===== src/rtl/serial_subtractor.sv =====
// Bit-serial subtractor/adder. Processes one bit per clock, LSB first, through a single
// full-subtractor/full-adder cell and a borrow/carry flop. Accepts parallel operands on
// start, returns a parallel result WIDTH cycles later with a one-cycle done pulse.
module serial_subtractor #(
  parameter int unsigned WIDTH = 8
) (
  input  logic             clk_i,
  input  logic             rst_ni,
  input  logic             start_i,
  input  logic             sub_i,
  input  logic [WIDTH-1:0] x_i,
  input  logic [WIDTH-1:0] y_i,
  input  logic             bin_i,
  output logic             busy_o,
  output logic             done_o,
  output logic [WIDTH-1:0] diff_o,
  output logic             bout_o
);

  localparam int unsigned CntW = (WIDTH > 1) ? $clog2(WIDTH) : 1;
  localparam logic [CntW-1:0] CntLast = CntW'(WIDTH - 1);

  typedef enum logic [1:0] {StIdle, StShift, StDone} state_e;

  state_e           state_q, state_d;
  logic [WIDTH-1:0] xs_q, xs_d;
  logic [WIDTH-1:0] ys_q, ys_d;
  logic [WIDTH-1:0] acc_q, acc_d;
  logic [WIDTH-1:0] diff_q, diff_d;
  logic [CntW-1:0]  cnt_q, cnt_d;
  logic             c_q, c_d;
  logic             sub_q, sub_d;
  logic             bout_q, bout_d;

  // Single bit cell; borrow and carry differ only in the polarity of the minuend bit.
  logic bit_a, bit_b, bit_d, bit_c;
  assign bit_a = xs_q[0];
  assign bit_b = ys_q[0];
  assign bit_d = bit_a ^ bit_b ^ c_q;
  assign bit_c = sub_q ? ((~bit_a & bit_b) | (~(bit_a ^ bit_b) & c_q))
                       : ((bit_a & bit_b) | ((bit_a ^ bit_b) & c_q));

  // Next-state: accept in Idle/Done, shift one bit per cycle, publish on the last bit.
  always_comb begin
    state_d = state_q;
    xs_d    = xs_q;
    ys_d    = ys_q;
    acc_d   = acc_q;
    diff_d  = diff_q;
    cnt_d   = cnt_q;
    c_d     = c_q;
    sub_d   = sub_q;
    bout_d  = bout_q;
    unique case (state_q)
      StIdle, StDone: begin
        state_d = StIdle;
        if (start_i) begin
          xs_d    = x_i;
          ys_d    = y_i;
          c_d     = bin_i;
          sub_d   = sub_i;
          cnt_d   = '0;
          state_d = StShift;
        end
      end
      StShift: begin
        xs_d  = xs_q >> 1;
        ys_d  = ys_q >> 1;
        acc_d = {bit_d, acc_q[WIDTH-1:1]};
        c_d   = bit_c;
        cnt_d = cnt_q + CntW'(1);
        if (cnt_q == CntLast) begin
          diff_d  = {bit_d, acc_q[WIDTH-1:1]};
          bout_d  = bit_c;
          cnt_d   = '0;
          state_d = StDone;
        end
      end
      default: state_d = StIdle;
    endcase
  end

  // State and datapath registers; reset discards any operation in flight.
  always_ff @(posedge clk_i or negedge rst_ni) begin
    if (!rst_ni) begin
      state_q <= StIdle;
      xs_q    <= '0;
      ys_q    <= '0;
      acc_q   <= '0;
      diff_q  <= '0;
      cnt_q   <= '0;
      c_q     <= 1'b0;
      sub_q   <= 1'b0;
      bout_q  <= 1'b0;
    end else begin
      state_q <= state_d;
      xs_q    <= xs_d;
      ys_q    <= ys_d;
      acc_q   <= acc_d;
      diff_q  <= diff_d;
      cnt_q   <= cnt_d;
      c_q     <= c_d;
      sub_q   <= sub_d;
      bout_q  <= bout_d;
    end
  end

  assign busy_o = (state_q == StShift);
  assign done_o = (state_q == StDone);
  assign diff_o = diff_q;
  assign bout_o = bout_q;

endmodule


===== config.mk =====
export PLATFORM = ihp-sg13g2
export DESIGN_NAME = serial_subtractor
export DESIGN_NICKNAME = d
export VERILOG_FILES = /design/src/rtl/serial_subtractor.sv
export SDC_FILE = /design/constraint.sdc
export NUM_CORES = 1
export LEC_CHECK = 0
export CAP_MARGIN = 20
export CORE_ASPECT_RATIO = 1.4
export CORE_MARGIN = 20
export CORE_UTILIZATION = 40
export CTS_CLUSTER_SIZE = 7
export DETAILED_ROUTE_END_ITERATION = 7
export DONT_BUFFER_PORTS = 1
export HOLD_SLACK_MARGIN = 0.1
export PLACE_DENSITY = 0.63
export SETUP_SLACK_MARGIN = 0.15
export SLEW_MARGIN = 10
export SYNTH_ARGS = -nofsm -noshare
export SYNTH_HDL_FRONTEND = slang
export SYNTH_SLANG_ARGS = --single-unit

===== constraint.sdc =====
create_clock -name clk_i -period 1.05 [get_ports clk_i]
set_clock_uncertainty 0.15 [all_clocks]
set_input_delay 0 -clock clk_i [delete_from_list [all_inputs] [get_ports clk_i]]
set_output_delay 0 -clock clk_i [all_outputs]
set_load 0.02 [all_outputs]

==> results, run 1 <==
- The flow ran to the end, but the final reports show violations.
- The checks that failed: hold timing.
- Global routing consumed, on the Metal3 layer, just under 7% of the routing resources.
- The full die area is ~0.016 mm2.
- By area the synthesized netlist is led by sg13g2_dfrbpq_1, sg13g2_mux2_1, sg13g2_o21ai_1.
- The die height is 144 um.
- The max-fanout violation count came to 0.
- The routed wire length per instance is 26.9 um.
- The element type at the critical path end is a flip-flop.
- The pin count of the biggest net entering global routing is 40.
- STA puts the critical path data arrival time at 0.96 ns.
- The highest fanout seen on the critical path is 6.
- The number of tapcells is 0.
- For the worst setup path, the data required time is ~1.0 ns.
- The clock buffer count from CTS is 9.
- The number of global-route vias before repair is approximately 1300.
- The top-level I/O count is 32.
- The horizontal extent of the die is 114 um.
- The total vias in the final route is ~1200.
- The most frequently used flop master after synthesis is sg13g2_dfrbpq_1.
- The worst register-to-register path has a setup slack of about 0.054 ns.
- Once detail routing completed, the nets flagged for antenna violations numbered 0.
- The area of the core region is just over 0.007 mm2.
- The number of failing setup endpoints in the final timing report is 0.
- The sink count of the clock tree is 39.
- Headroom to the max-slew limit came out at between 90% and 100%.
- The clock-pin slew on the worst setup and hold paths is about 0.040 ns.
- The reported max-cap violation count is 0.
- The number of antenna violations at the first check in global routing is 0.
- The synthesized netlist cell count is approximately 150.
- The largest individual stage delay along the critical path comes from the cell sg13g2_dfrbpq_1.
- The number of pins with negative max-slew slack in the final report was 0.
- The largest single stage delay on the critical path is roughly 0.18 ns.
- Hold repair after CTS inserted 19 buffers.
- The clock period minus final worst setup slack is about 1.0 ns.
- Setup repair after global routing could not meet its margin everywhere.
- Yosys instantiated no cell more often than sg13g2_dfrbpq_1.
- The first routing iteration left 83 violations.
- The startpoint identified for the worst register-to-register timing path is state_q[1].
- For this block, the routed nets add up to 5520 um of wire.
- The detailed router put a total of 3080 um of wire on Metal2.
- The root buffer cell chosen for the clock tree is sg13g2_buf_4.
- Ranked by instance count, the synthesized netlist is headed by sg13g2_dfrbpq_1, sg13g2_mux2_1, sg13g2_o21ai_1.
- The clock reaches the later pin of the worst-skew pair after around 0.23 ns.
- The fraction of Metal4 tracks used by global routing is less than 1%.
- The total count of hold-check failures in the final report is 39.
- The HPWL reported at the end of detailed placement is 3560 um.
- The ratio of cells with drive above 1 in the final layout is between 20% and 30%.
- The overall global routing resource usage is under 10%.
- The area growth from synthesis to layout is 29.3%.
- The repair_antennas step left the layout with diodes totalling 0.
- In this run the deepest clock path goes through 2 buffers.
- When the netlist entered floorplanning its net count stood at around 170.
- The launching element type of the critical path is a flip-flop.
- TritonCTS built the clock tree.
- The path class of the tightest hold or removal check is input port to async pin.
- The floorplan has 26 rows.
- The cell area that synthesis handed to floorplanning was between 0.003 and 0.004 mm2.
- The first global-routing pass estimated around 8600 um of wire.
- For this run, the number of Yosys warnings is 1.
- The maximum resistive drop on vdd is 7370 uV.
- The total overflow left after global routing is 0.
- After synthesis the netlist holds a flip-flop and latch count of 39.
- After detailed routing, the number of remaining DRC violations is 0.
- The smallest hold slack is -0.279 ns.
- The analysis attributes to cell leakage a power of between 200 and 250 nW.
- Derived from the worst setup path, the maximum achievable clock frequency is about 1000 MHz.
- The cell taking the most area after synthesis is sg13g2_dfrbpq_1.
- In the finished design, the share of the clock period the worst path needs comes to between 90% and 100%.
- At the pin with the least slew margin, the transition time is between 0.2 and 0.25 ns.
- In the global route stage, Metal2 resource usage came out at roughly an eighth.
- The routability-driven placement congestion ratio is 0.500.
- Summed over its instances, the top area cell type makes up between 60 and 70% of the synthesized netlist area.
- The Metal3 wirelength from detailed routing is about 2300 um.
- The starting density of the core is around 43%.
- The count of placed standard cells including taps is approximately 160.
- The via density per instance is a little under 6.
- The total power is around 5.6 mW.
- The count of unique library cells instantiated by Yosys is 24.
- The average instance area after synthesis is about 21 um2.
- The most used routing layer is Metal2.
- The number of cells traversed by the worst register-to-register path is 5.
- Traced cell by cell, the critical path runs through nand2b_2, inv_4, and2_2, buf_8, mux2_1.
- The first detailed-routing pass took 4 iterations.
- Once layout is complete, the cells apart from fillers number around 210.
- The H-tree was split into 3 levels.
- The critical path is of the flip-flop to flip-flop type.
- The endpoint identified for the worst register-to-register timing path is diff_o[4].
- For this run, the register share of the synthesized area comes to 61.8%.
- The number of input and output port buffers inserted is 0.
- The number of nets in the finished design is about 220.
- The power density relative to cell area is 1390 mW/mm2.
- Summed over all nets, wire length on Metal4 after detailed routing comes to roughly 160 um.
-- state kept, by name, indices dropped and copies added (netlist names) --
signal,flops
ys_q,8
state_q,2
diff_o,8
c_q,1
sub_q,1
bout_o,1
acc_q,7
cnt_q,3
xs_q,8
-- stage by stage --
step	TNS (ns)	worst slack (ns)	utilization (%)	instance area, um2
after floorplan	0	0.121	-	3100
after global placement	-0.0720	-0.0138	43.9	3190
after detailed placement	-0.129	-0.0242	43.9	3190
after CTS	0	0.0438	53.6	3890
after global routing	0	0.00526	55.1	4000
final	0	0.0535	55.1	4000
-- layout by cell type, fill, tap and decap left out --
cell type and n:
sg13g2_inv_1 3, sg13g2_a21oi_2 2, sg13g2_a21o_1 1, sg13g2_nand2b_1 2, sg13g2_nor3_2 1, sg13g2_nor2_1 3
sg13g2_dlygate4sd3_1 19, sg13g2_nand2b_2 1, sg13g2_nand2_1 14, sg13g2_buf_1 17, sg13g2_buf_16 1, sg13g2_nand3_1 1
sg13g2_buf_2 4, sg13g2_and2_2 1, sg13g2_xnor2_1 2, sg13g2_nor2b_2 1, sg13g2_and3_2 1, sg13g2_buf_4 11
sg13g2_nor2_2 2, sg13g2_buf_8 12, sg13g2_nor2b_1 1, sg13g2_inv_4 1, sg13g2_a22oi_1 3, sg13g2_xor2_1 2
sg13g2_and2_1 13, sg13g2_mux2_1 19, sg13g2_dfrbpq_1 35, sg13g2_o21ai_1 16, sg13g2_a21oi_1 12, sg13g2_dfrbpq_2 4
-- critical path: cells and delay by family (launching register included) --
family / cells / cell delay (ns)
and+or+nand+nor: 2 / 0.26
DFF: 1 / 0.18
muxes: 1 / 0.16
buffers and inverters: 2 / 0.13
-- where the power goes --
group          internal, mW  total (mW)  switching (mW)
Clock                 0.381       0.727           0.346
Combinational         0.971        1.60           0.632
Sequential             2.89        3.24           0.347
Total                  4.24        5.57            1.33
-- layout make-up --
| class | instances | area [um2] |
|---|---|---|
| clock buffers | 15 | 174 |
| repair buffers | 49 | 784 |
| fillers | 382 | 3260 |
| inverters | 3 | 21.8 |
| multi-input cells | 98 | 1100 |
| flip-flops and latches | 39 | 1920 |
| clock inverters | 1 | 5.44 |
-- repair_timing --
item / CTS / global route
setup buffers: 9 / 4
setup endpoints to repair: 37 / 38
gates resized for setup: 22 / 10
pin swaps: 13 / 3
endpoints found under the hold margin: 59 / 39
-- metal layers --
layer   vias to the layer above  share of wire (%)
Metal4                        0                2.9
Metal1                      652                  -
Metal3                       28                 41
Metal2                      516                 56
Metal5                        -                  0
-- cells by family after synthesis --
logic type | synth area share [%]
flip-flops | 61.8
buffers and inverters | 3.70
AND/OR/NAND/NOR | 11.3
multiplexers | 11.1
AO/OA/AOI/OAI | 10.3
XOR/XNOR | 1.88
-- worst max-delay path by stage --
stage,endpoint,slack (ns),depth (start not counted),start
3_5_place_dp,acc_q[5],-0.02,4,state_q[1]
4_1_cts,acc_q[2],0.04,4,state_q[1]
3_3_place_gp,acc_q[1],-0.01,4,state_q[1]
2_1_floorplan,bout_o,0.12,5,state_q[0]
6_report,diff_o[4],0.05,5,state_q[1]
5_1_grt,diff_o[4],0.005,5,state_q[1]
Power figures use the tool's default switching activity.
==> run 2: changes to the inputs <==
clock period = 1.1 ns   (was 1.05 ns; I/O delays follow)
==> run 2 against run 1 <==
The flow still finishes with violations (hold timing). Register-to-register slack improved by 0.02 ns. Total power down 9.3%. Combinational power fell by 15%. Global-route usage down 0.41 points. Worst hold slack better by 0.0020 ns.
==> results, run 2 (same netlist as run 1, synthesis figures left out) <==
- The first-iteration detailed-routing DRC count is 49 (was 83).
- The total power is 5.05 mW (was 5.57 mW).
- The most common cell after layout, fill and taps aside is sg13g2_dfrbpq_1 (unchanged).
- The category of the most critical setup path is flip-flop to flip-flop (unchanged).
- The wire length reported by the detailed router is 5200 um (was 5520 um).
- Violations in the final reports: hold timing (unchanged).
- The fmax is 973 MHz (was 1000 MHz).
- The number of failing setup endpoints in the final timing report is 0 (unchanged).
- The number of cell rows is 26 (unchanged).
- The number of standard cells in the final layout excluding fillers is 197 (was 205).
- The share of the cycle needed by the critical path after routing is 93.5% (was 94.9%).
- The ratio of cells with drive above 1 in the final layout was 20.8% (was 20.5%).
- The actual slew at the worst max-slew pin was 0.222 ns (was 0.211 ns).
- The die height came to 144 um (unchanged).
- The number of optimization iterations in the first detailed-route pass was 4 (unchanged).
- The number of input and output port buffers inserted is 0 (unchanged).
- The static leakage power came to 241 nW (was 236 nW).
- The full die area is 0.0165 mm2 (unchanged).
- The routability-driven placement congestion ratio is 0.496 (was 0.500).
- The clock-pin slew on the worst setup and hold paths came to 0.04 ns (about the same).
- The power density relative to cell area was 1300 mW/mm2 (was 1390 mW/mm2).
- The total count of hold-check failures in the final report is 39 (unchanged).
- The clock period minus final worst setup slack is 1.03 ns (was 0.996 ns).
- The maximum clock insertion buffer count came to 2 (unchanged).
- The growth of design area from synthesis to finish is 25.4% (was 29.3%).
- The count of antenna diodes in the layout is 0 (unchanged).
- The DRC violation count after routing is 0 (unchanged).
- The launching element type of the critical path is a flip-flop (unchanged).
- The number of global-route vias before repair is 1174 (was 1251).
- The number of antenna-violating nets in the routed design was 0 (unchanged).
- The depth of the CTS H-tree is 3 (unchanged).
- The area of the core region is 0.00726 mm2 (unchanged).
- The number of pins with negative max-slew slack in the final report is 0 (unchanged).
- The final worst slack was 0.0720 ns (was 0.0535 ns).
- Top library cells by usage in the layout, fill and taps aside: sg13g2_dfrbpq_1, sg13g2_mux2_1, sg13g2_dlygate4sd3_1, sg13g2_o21ai_1 (was sg13g2_dfrbpq_1, sg13g2_mux2_1, sg13g2_dlygate4sd3_1, sg13g2_buf_1, sg13g2_o21ai_1).
- The number of buffers inserted by hold repair at cts is 19 (unchanged).
- The master of the slowest instance on the critical path is sg13g2_dfrbpq_2 (was sg13g2_dfrbpq_1).
- The worst endpoint data arrival time is 0.98 ns (was 0.96 ns).
- The kind of cell with the highest combined delay on the critical path is simple AND/OR/NAND/NOR gates (unchanged).
- The horizontal extent of the die is 114 um (unchanged).
- The pin count of the biggest net entering global routing was 40 (unchanged).
- The routed wire length per instance came to 26.4 um (was 26.9 um).
- The first-pass GRT wire length is 7800 um (was 8570 um).
- CP Cell Sequence: nand2b_1, inv_2, and2_2, buf_1, mux2_1 (was nand2b_2, inv_4, and2_2, buf_8, mux2_1).
- The max-slew headroom at the worst pin is 91.1% (was 91.6%).
- The count of placed standard cells including taps is 154 (was 157).
- The number of buffers and inverters on the critical path is 2 (unchanged).
- The HPWL reported at the end of detailed placement is 3640 um (was 3560 um).
- The maximum resistive drop on vdd is 13200 uV (was 7370 uV).
- The TritonCTS clock tree is built (unchanged).
- The slack of the worst reg-to-reg path is 0.07 ns (was 0.05 ns).
- The overall global routing resource usage was 4.44% (was 4.84%).
- The reported max-cap violation count is 0 (unchanged).
- The clock buffer count from CTS is 9 (unchanged).
- The root buffer cell is sg13g2_buf_4 (unchanged).
- The class of the most critical hold timing path is input port to async pin (unchanged).
- The max-fanout violation count is 0 (unchanged).
- The highest fanout seen on the critical path was 6 (unchanged).
- The summed negative setup slack over all endpoints is 0 ns (unchanged).
- The setup slack after placement is 0.0155 ns (was -0.0242 ns).
- The element type at the critical path end is a flip-flop (unchanged).
- The number of antenna violations at the first check in global routing was 0 (unchanged).
- The number of cells traversed by the worst register-to-register path is 5 (unchanged).
- The smallest hold slack was -0.277 ns (was -0.279 ns).
- The peak per-stage delay on the critical path was 0.21 ns (was 0.18 ns).
- Result of the run: finished, violations left (unchanged).
- The launch point of the worst reg-to-reg path is state_q[0] (was state_q[1]).
- The clock insertion delay at the later pin of the skew report came to 0.22 ns (was 0.23 ns).
- The top-level I/O count came to 32 (unchanged).
- The sink count of the clock tree was 39 (unchanged).
- The overall overflow remaining after global route is 0 (unchanged).
- The total vias in the final route is 1149 (was 1196).
- The number of fillers in the final layout is 393 (was 382).
- The starting density of the core is 42.6% (unchanged).
- The capture point of the worst reg-to-reg path is diff_o[7] (was diff_o[4]).
- The share of the core filled with cells came to 53.4% (was 55.1%).
- The required time reported for the critical path endpoint is 1.05 ns (was 1.01 ns).
- The number of nets in the finished design was 219 (was 221).
- The number of tapcells was 0 (unchanged).
- Setup repair after global routing missed its margin: yes (unchanged).
- The via density per instance was 5.83 (about the same).
-- run 2: cell types whose count changed in the layout (fill, tap and decap cells not counted), moves of 2 or more --
cell and delta:
sg13g2_a21oi_1 -6, sg13g2_buf_1 -4, sg13g2_a21oi_2 +6, sg13g2_dfrbpq_1 +2, sg13g2_dfrbpq_2 -2, sg13g2_buf_8 -5
-- run 2: routing by layer --
| layer | track usage, % | routed length (um) | up-vias | share of wire (%) |
|---|---|---|---|---|
| Metal5 | 0 | 0 | - | 0 |
| Metal4 | 0 | 21 | 0 | 0.40 |
| Metal3 | 6.51 | 2180 | 8 | 42 |
| Metal2 | 11.7 | 3000 | 508 | 58 |
| Metal1 | - | - | 633 | - |
-- run 2: how the worst max path moves through the flow --
stage / from / slack [ns] / cells past startpoint / endpoint
4_1_cts: state_q[0] / 0.10 / 5 / diff_o[6]
2_1_floorplan: cnt_q[0] / 0.15 / 4 / bout_o
3_5_place_dp: state_q[0] / 0.02 / 5 / diff_o[0]
3_3_place_gp: state_q[0] / 0.08 / 5 / diff_o[6]
6_report: state_q[0] / 0.07 / 5 / diff_o[7]
5_1_grt: state_q[0] / 0.04 / 5 / diff_o[2]
-- run 2: through the flow --
step / area [um2] / hold WS [ns]
after floorplan: 3090 / -0.0530
after global placement: 3130 / -0.0294
after detailed placement: 3130 / -0.0309
after CTS: 3700 / -0.268
after global routing: 3880 / -0.278
final: 3880 / -0.277
-- run 2: repair_timing --
item                                    4_1_cts  5_1_grt
resized for setup                            14       21
endpoints found under the setup margin       31       35
endpoints found under the hold margin        59       39
setup buffers                                 8        6
pin swaps                                     4       15
-- run 2: power breakdown --
group	switching (mW)	internal, mW
registers	0.338	2.76
logic	0.553	0.807
clock network	0.296	0.302
total	1.19	3.86
-- run 2: cell type report --
cell class                      count  area, um2  share of cell area [%]
Sequential cell                    39       1910                    49.3
Timing Repair Buffer               47        688                    17.7
Inverter                            3       18.1                   0.468
Clock buffer                        9        131                    3.37
Clock inverter                      1       5.44                   0.140
Multi-Input combinational cell     98       1120                    29.0
==> run 3: changes to the inputs <==
GPL_TIMING_DRIVEN = 0   (was default)
clock period = 1 ns   (was 1.1 ns; I/O delays follow)
==> run 3 against run 2 <==
The run ends with hold timing, setup timing unresolved. Global-route usage increased by 0.56 points. Setup slack worse by 0.12 ns. Largest power group unchanged. Final cell count grew 4.6%. Critical path type unchanged. Combinational power is 50% higher. Via count grew 6.9%. Fmax shrank 2.3%. Routed wire length rose by 11%. Critical endpoint is now diff_o[2].
==> results, run 3 (same netlist as run 1, synthesis figures left out) <==
- Result of the run: finished, violations left (unchanged).
- Violations in the final reports: hold timing, setup timing (was hold timing).
- The fmax came to 951 MHz (was 973 MHz).
- The most used routing layer was Metal2 (unchanged).
- The number of tapcells is 0 (unchanged).
- The clock period minus final worst setup slack was 1.05 ns (was 1.03 ns).
- The overall overflow remaining after global route came to 0 (unchanged).
- The count of antenna diodes in the layout came to 0 (unchanged).
- The HPWL reported at the end of detailed placement was 3870 um (was 3640 um).
- The logic gate share of total power came to 32.9% (was 26.9%).
- The fraction of Metal4 tracks used by global routing is 0% (unchanged).
- The required time reported for the critical path endpoint is 0.96 ns (was 1.05 ns).
- The master of the slowest instance on the critical path is sg13g2_dfrbpq_2 (unchanged).
- The number of pins with negative max-slew slack in the final report was 0 (unchanged).
- The peak per-stage delay on the critical path is 0.21 ns (about the same).
- The number of antenna-violating nets in the routed design is 0 (unchanged).
- The top-level I/O count is 32 (unchanged).
- The routability-driven placement congestion ratio is 0.510 (was 0.496).
- The number of antenna violations at the first check in global routing is 0 (unchanged).
- The summed negative setup slack over all endpoints is -0.509 ns (was 0 ns).
- The total area of multi-input combinational cells is 0.00110 mm2 (was 0.00112 mm2).
- The cell-internal power is 4.74 mW (was 3.86 mW).
- The element type at the critical path end is a flip-flop (unchanged).
- The total count of hold-check failures in the final report is 46 (was 39).
- The clock buffer count from CTS is 9 (unchanged).
- The horizontal extent of the die was 114 um (unchanged).
- The wire length reported by the detailed router is 5780 um (was 5200 um).
- The global-route track usage on Metal3 is 7.43% (was 6.51%).
- The sum of routed wire segments on Metal2 is 3340 um (was 3000 um).
- The net switching component of the power is 1.47 mW (was 1.19 mW).
- The number of buffers inserted by hold repair at cts is 18 (was 19).
- The ratio of cells with drive above 1 in the final layout is 22.3% (was 20.8%).
- The first-pass GRT wire length is 8760 um (was 7800 um).
- The total vias in the final route is 1228 (was 1149).
- The clock power share is 12.4% (was 11.8%).
- The instance area after placement is 0.00318 mm2 (was 0.00313 mm2).
- The category of the most critical setup path is flip-flop to flip-flop (unchanged).
- The die height came to 144 um (unchanged).
- The highest fanout seen on the critical path is 8 (was 6).
- The clock insertion delay at the later pin of the skew report is 0.23 ns (was 0.22 ns).
- Setup repair after global routing missed its margin: yes (unchanged).
- The amount of wire on Metal4 after detailed routing is 55 um (was 21 um).
- The power density relative to cell area is 1490 mW/mm2 (was 1300 mW/mm2).
- The footprint of the flip-flops and latches came to 0.00192 mm2 (was 0.00191 mm2).
- The Metal3 wirelength from detailed routing is 2380 um (was 2180 um).
- The sink count of the clock tree is 39 (unchanged).
- The starting density of the core came to 42.6% (unchanged).
- The DRC violation count after routing is 0 (unchanged).
- The overall global routing resource usage is 4.99% (was 4.44%).
- The global-route Metal2 utilization is 13.0% (was 11.7%).
- The pin count of the biggest net entering global routing came to 40 (unchanged).
- The clock-pin slew on the worst setup and hold paths is 0.05 ns (was 0.04 ns).
- The share of the cycle needed by the critical path after routing came to 105% (was 93.5%).
- The number of buffers and inverters on the critical path is 3 (was 2).
- The maximum clock insertion buffer count is 2 (unchanged).
- The launching element type of the critical path was a flip-flop (unchanged).
- The cell area after layout is 0.00417 mm2 (was 0.00388 mm2).
- The most common cell after layout, fill and taps aside is sg13g2_dfrbpq_1 (unchanged).
- The depth of the CTS H-tree was 3 (unchanged).
- The smallest hold slack is -0.283 ns (was -0.277 ns).
- The final worst slack was -0.0518 ns (was 0.0720 ns).
- The full die area came to 0.0165 mm2 (unchanged).
- The root buffer cell was sg13g2_buf_4 (unchanged).
- The TritonCTS clock tree is built (unchanged).
- The static leakage power is 234 nW (was 241 nW).
- The number of failing setup endpoints in the final timing report is 20 (was 0).
- The number of fillers in the final layout was 360 (was 393).
- The actual slew at the worst max-slew pin is 0.214 ns (was 0.222 ns).
- The max-slew headroom at the worst pin is 91.5% (was 91.1%).
- The kind of cell with the highest combined delay on the critical path is buffers and inverters (was simple AND/OR/NAND/NOR gates).
- The maximum resistive drop on vdd is 9580 uV (was 13200 uV).
- The area of the core region came to 0.00726 mm2 (unchanged).
- The worst endpoint data arrival time came to 1.01 ns (was 0.98 ns).
- The via density per instance is 5.96 (was 5.83).
- The net switching fraction of the power is 23.7% (was 23.5%).
- The number of global-route vias before repair is 1303 (was 1174).
- The first-iteration detailed-routing DRC count was 47 (was 49).
- The routed wire length per instance is 28.0 um (was 26.4 um).
- CP Cell Sequence: nand2b_1, inv_2, and2_1, buf_8, buf_16, mux2_1 (was nand2b_1, inv_2, and2_2, buf_1, mux2_1).
- The number of cell rows came to 26 (unchanged).
- The class of the most critical hold timing path is input port to async pin (unchanged).
- The growth of design area from synthesis to finish is 34.8% (was 25.4%).
- The number of nets in the finished design came to 222 (was 219).
- The number of input and output port buffers inserted was 0 (unchanged).
- The number of optimization iterations in the first detailed-route pass is 4 (unchanged).
- The max-fanout violation count came to 0 (unchanged).
- The reported max-cap violation count was 0 (unchanged).
- Top library cells by usage in the layout, fill and taps aside: sg13g2_dfrbpq_1, sg13g2_mux2_1, sg13g2_dlygate4sd3_1, sg13g2_o21ai_1 (unchanged).
- The part of the power in registers was 54.7% (was 61.2%).
==> run 3: layout make-up <==
class	instances	area share [%]
Buffer	8	3.96
Inverter	3	0.435
Multi-Input combinational cell	98	26.3
Clock inverter	1	0.131
Clock buffer	15	4.18
Sequential cell	39	46.0
Timing Repair Buffer	42	19.0
==> run 3: final timing paths <==
check                      slack (ns)       start   endpoint  depth (start not counted)
min in group clk_i              -0.05     start_i      sub_q                          3
min                             -0.28      rst_ni    ys_q[2]                          0
max reg2reg                     -0.05  state_q[0]  diff_o[2]                          6
min reg2reg                      0.13     xs_q[7]    xs_q[6]                          2
max in group asynchronous        0.95      rst_ni  diff_o[6]                          0
max                             -0.05  state_q[0]  diff_o[2]                          6
==> run 3: repair_timing <==
action,4_1_cts,5_1_grt
pin swaps,9,10
resized for setup,34,14
setup buffers,7,9
setup endpoints to repair,36,39
endpoints found under the hold margin,60,57
cloned,0,0
==> run 3: metal layers <==
layer	vias to the layer above	part of all wire, %
Metal1	649	-
Metal2	565	58
Metal3	14	41
Metal4	0	0.95
Metal5	-	0
==> run 3: power groups by stage <==
stage	logic [mW]	clock network [mW]	registers, mW
2_1_floorplan	0.972	0	3.33
3_3_place_gp	1.11	0	3.41
3_5_place_dp	1.21	0	3.44
4_1_cts	1.72	0.787	3.41
5_1_grt	2.18	0.861	3.47
6_report	2.04	0.769	3.40
==> run 3: metrics by stage <==
stage                     cells  power, mW  setup WS [ns]  hold WS [ns]  utilization, %
final                       206       6.21        -0.0518        -0.283            57.4
after global routing        206       6.51         -0.107        -0.304            57.4
after CTS                   197       5.92        -0.0365        -0.278            54.9
after detailed placement    156       4.64         -0.349       -0.0324            43.8
after global placement      148       4.52         0.0227       -0.0279            43.0
after floorplan             148       4.30         0.0714       -0.0530               -
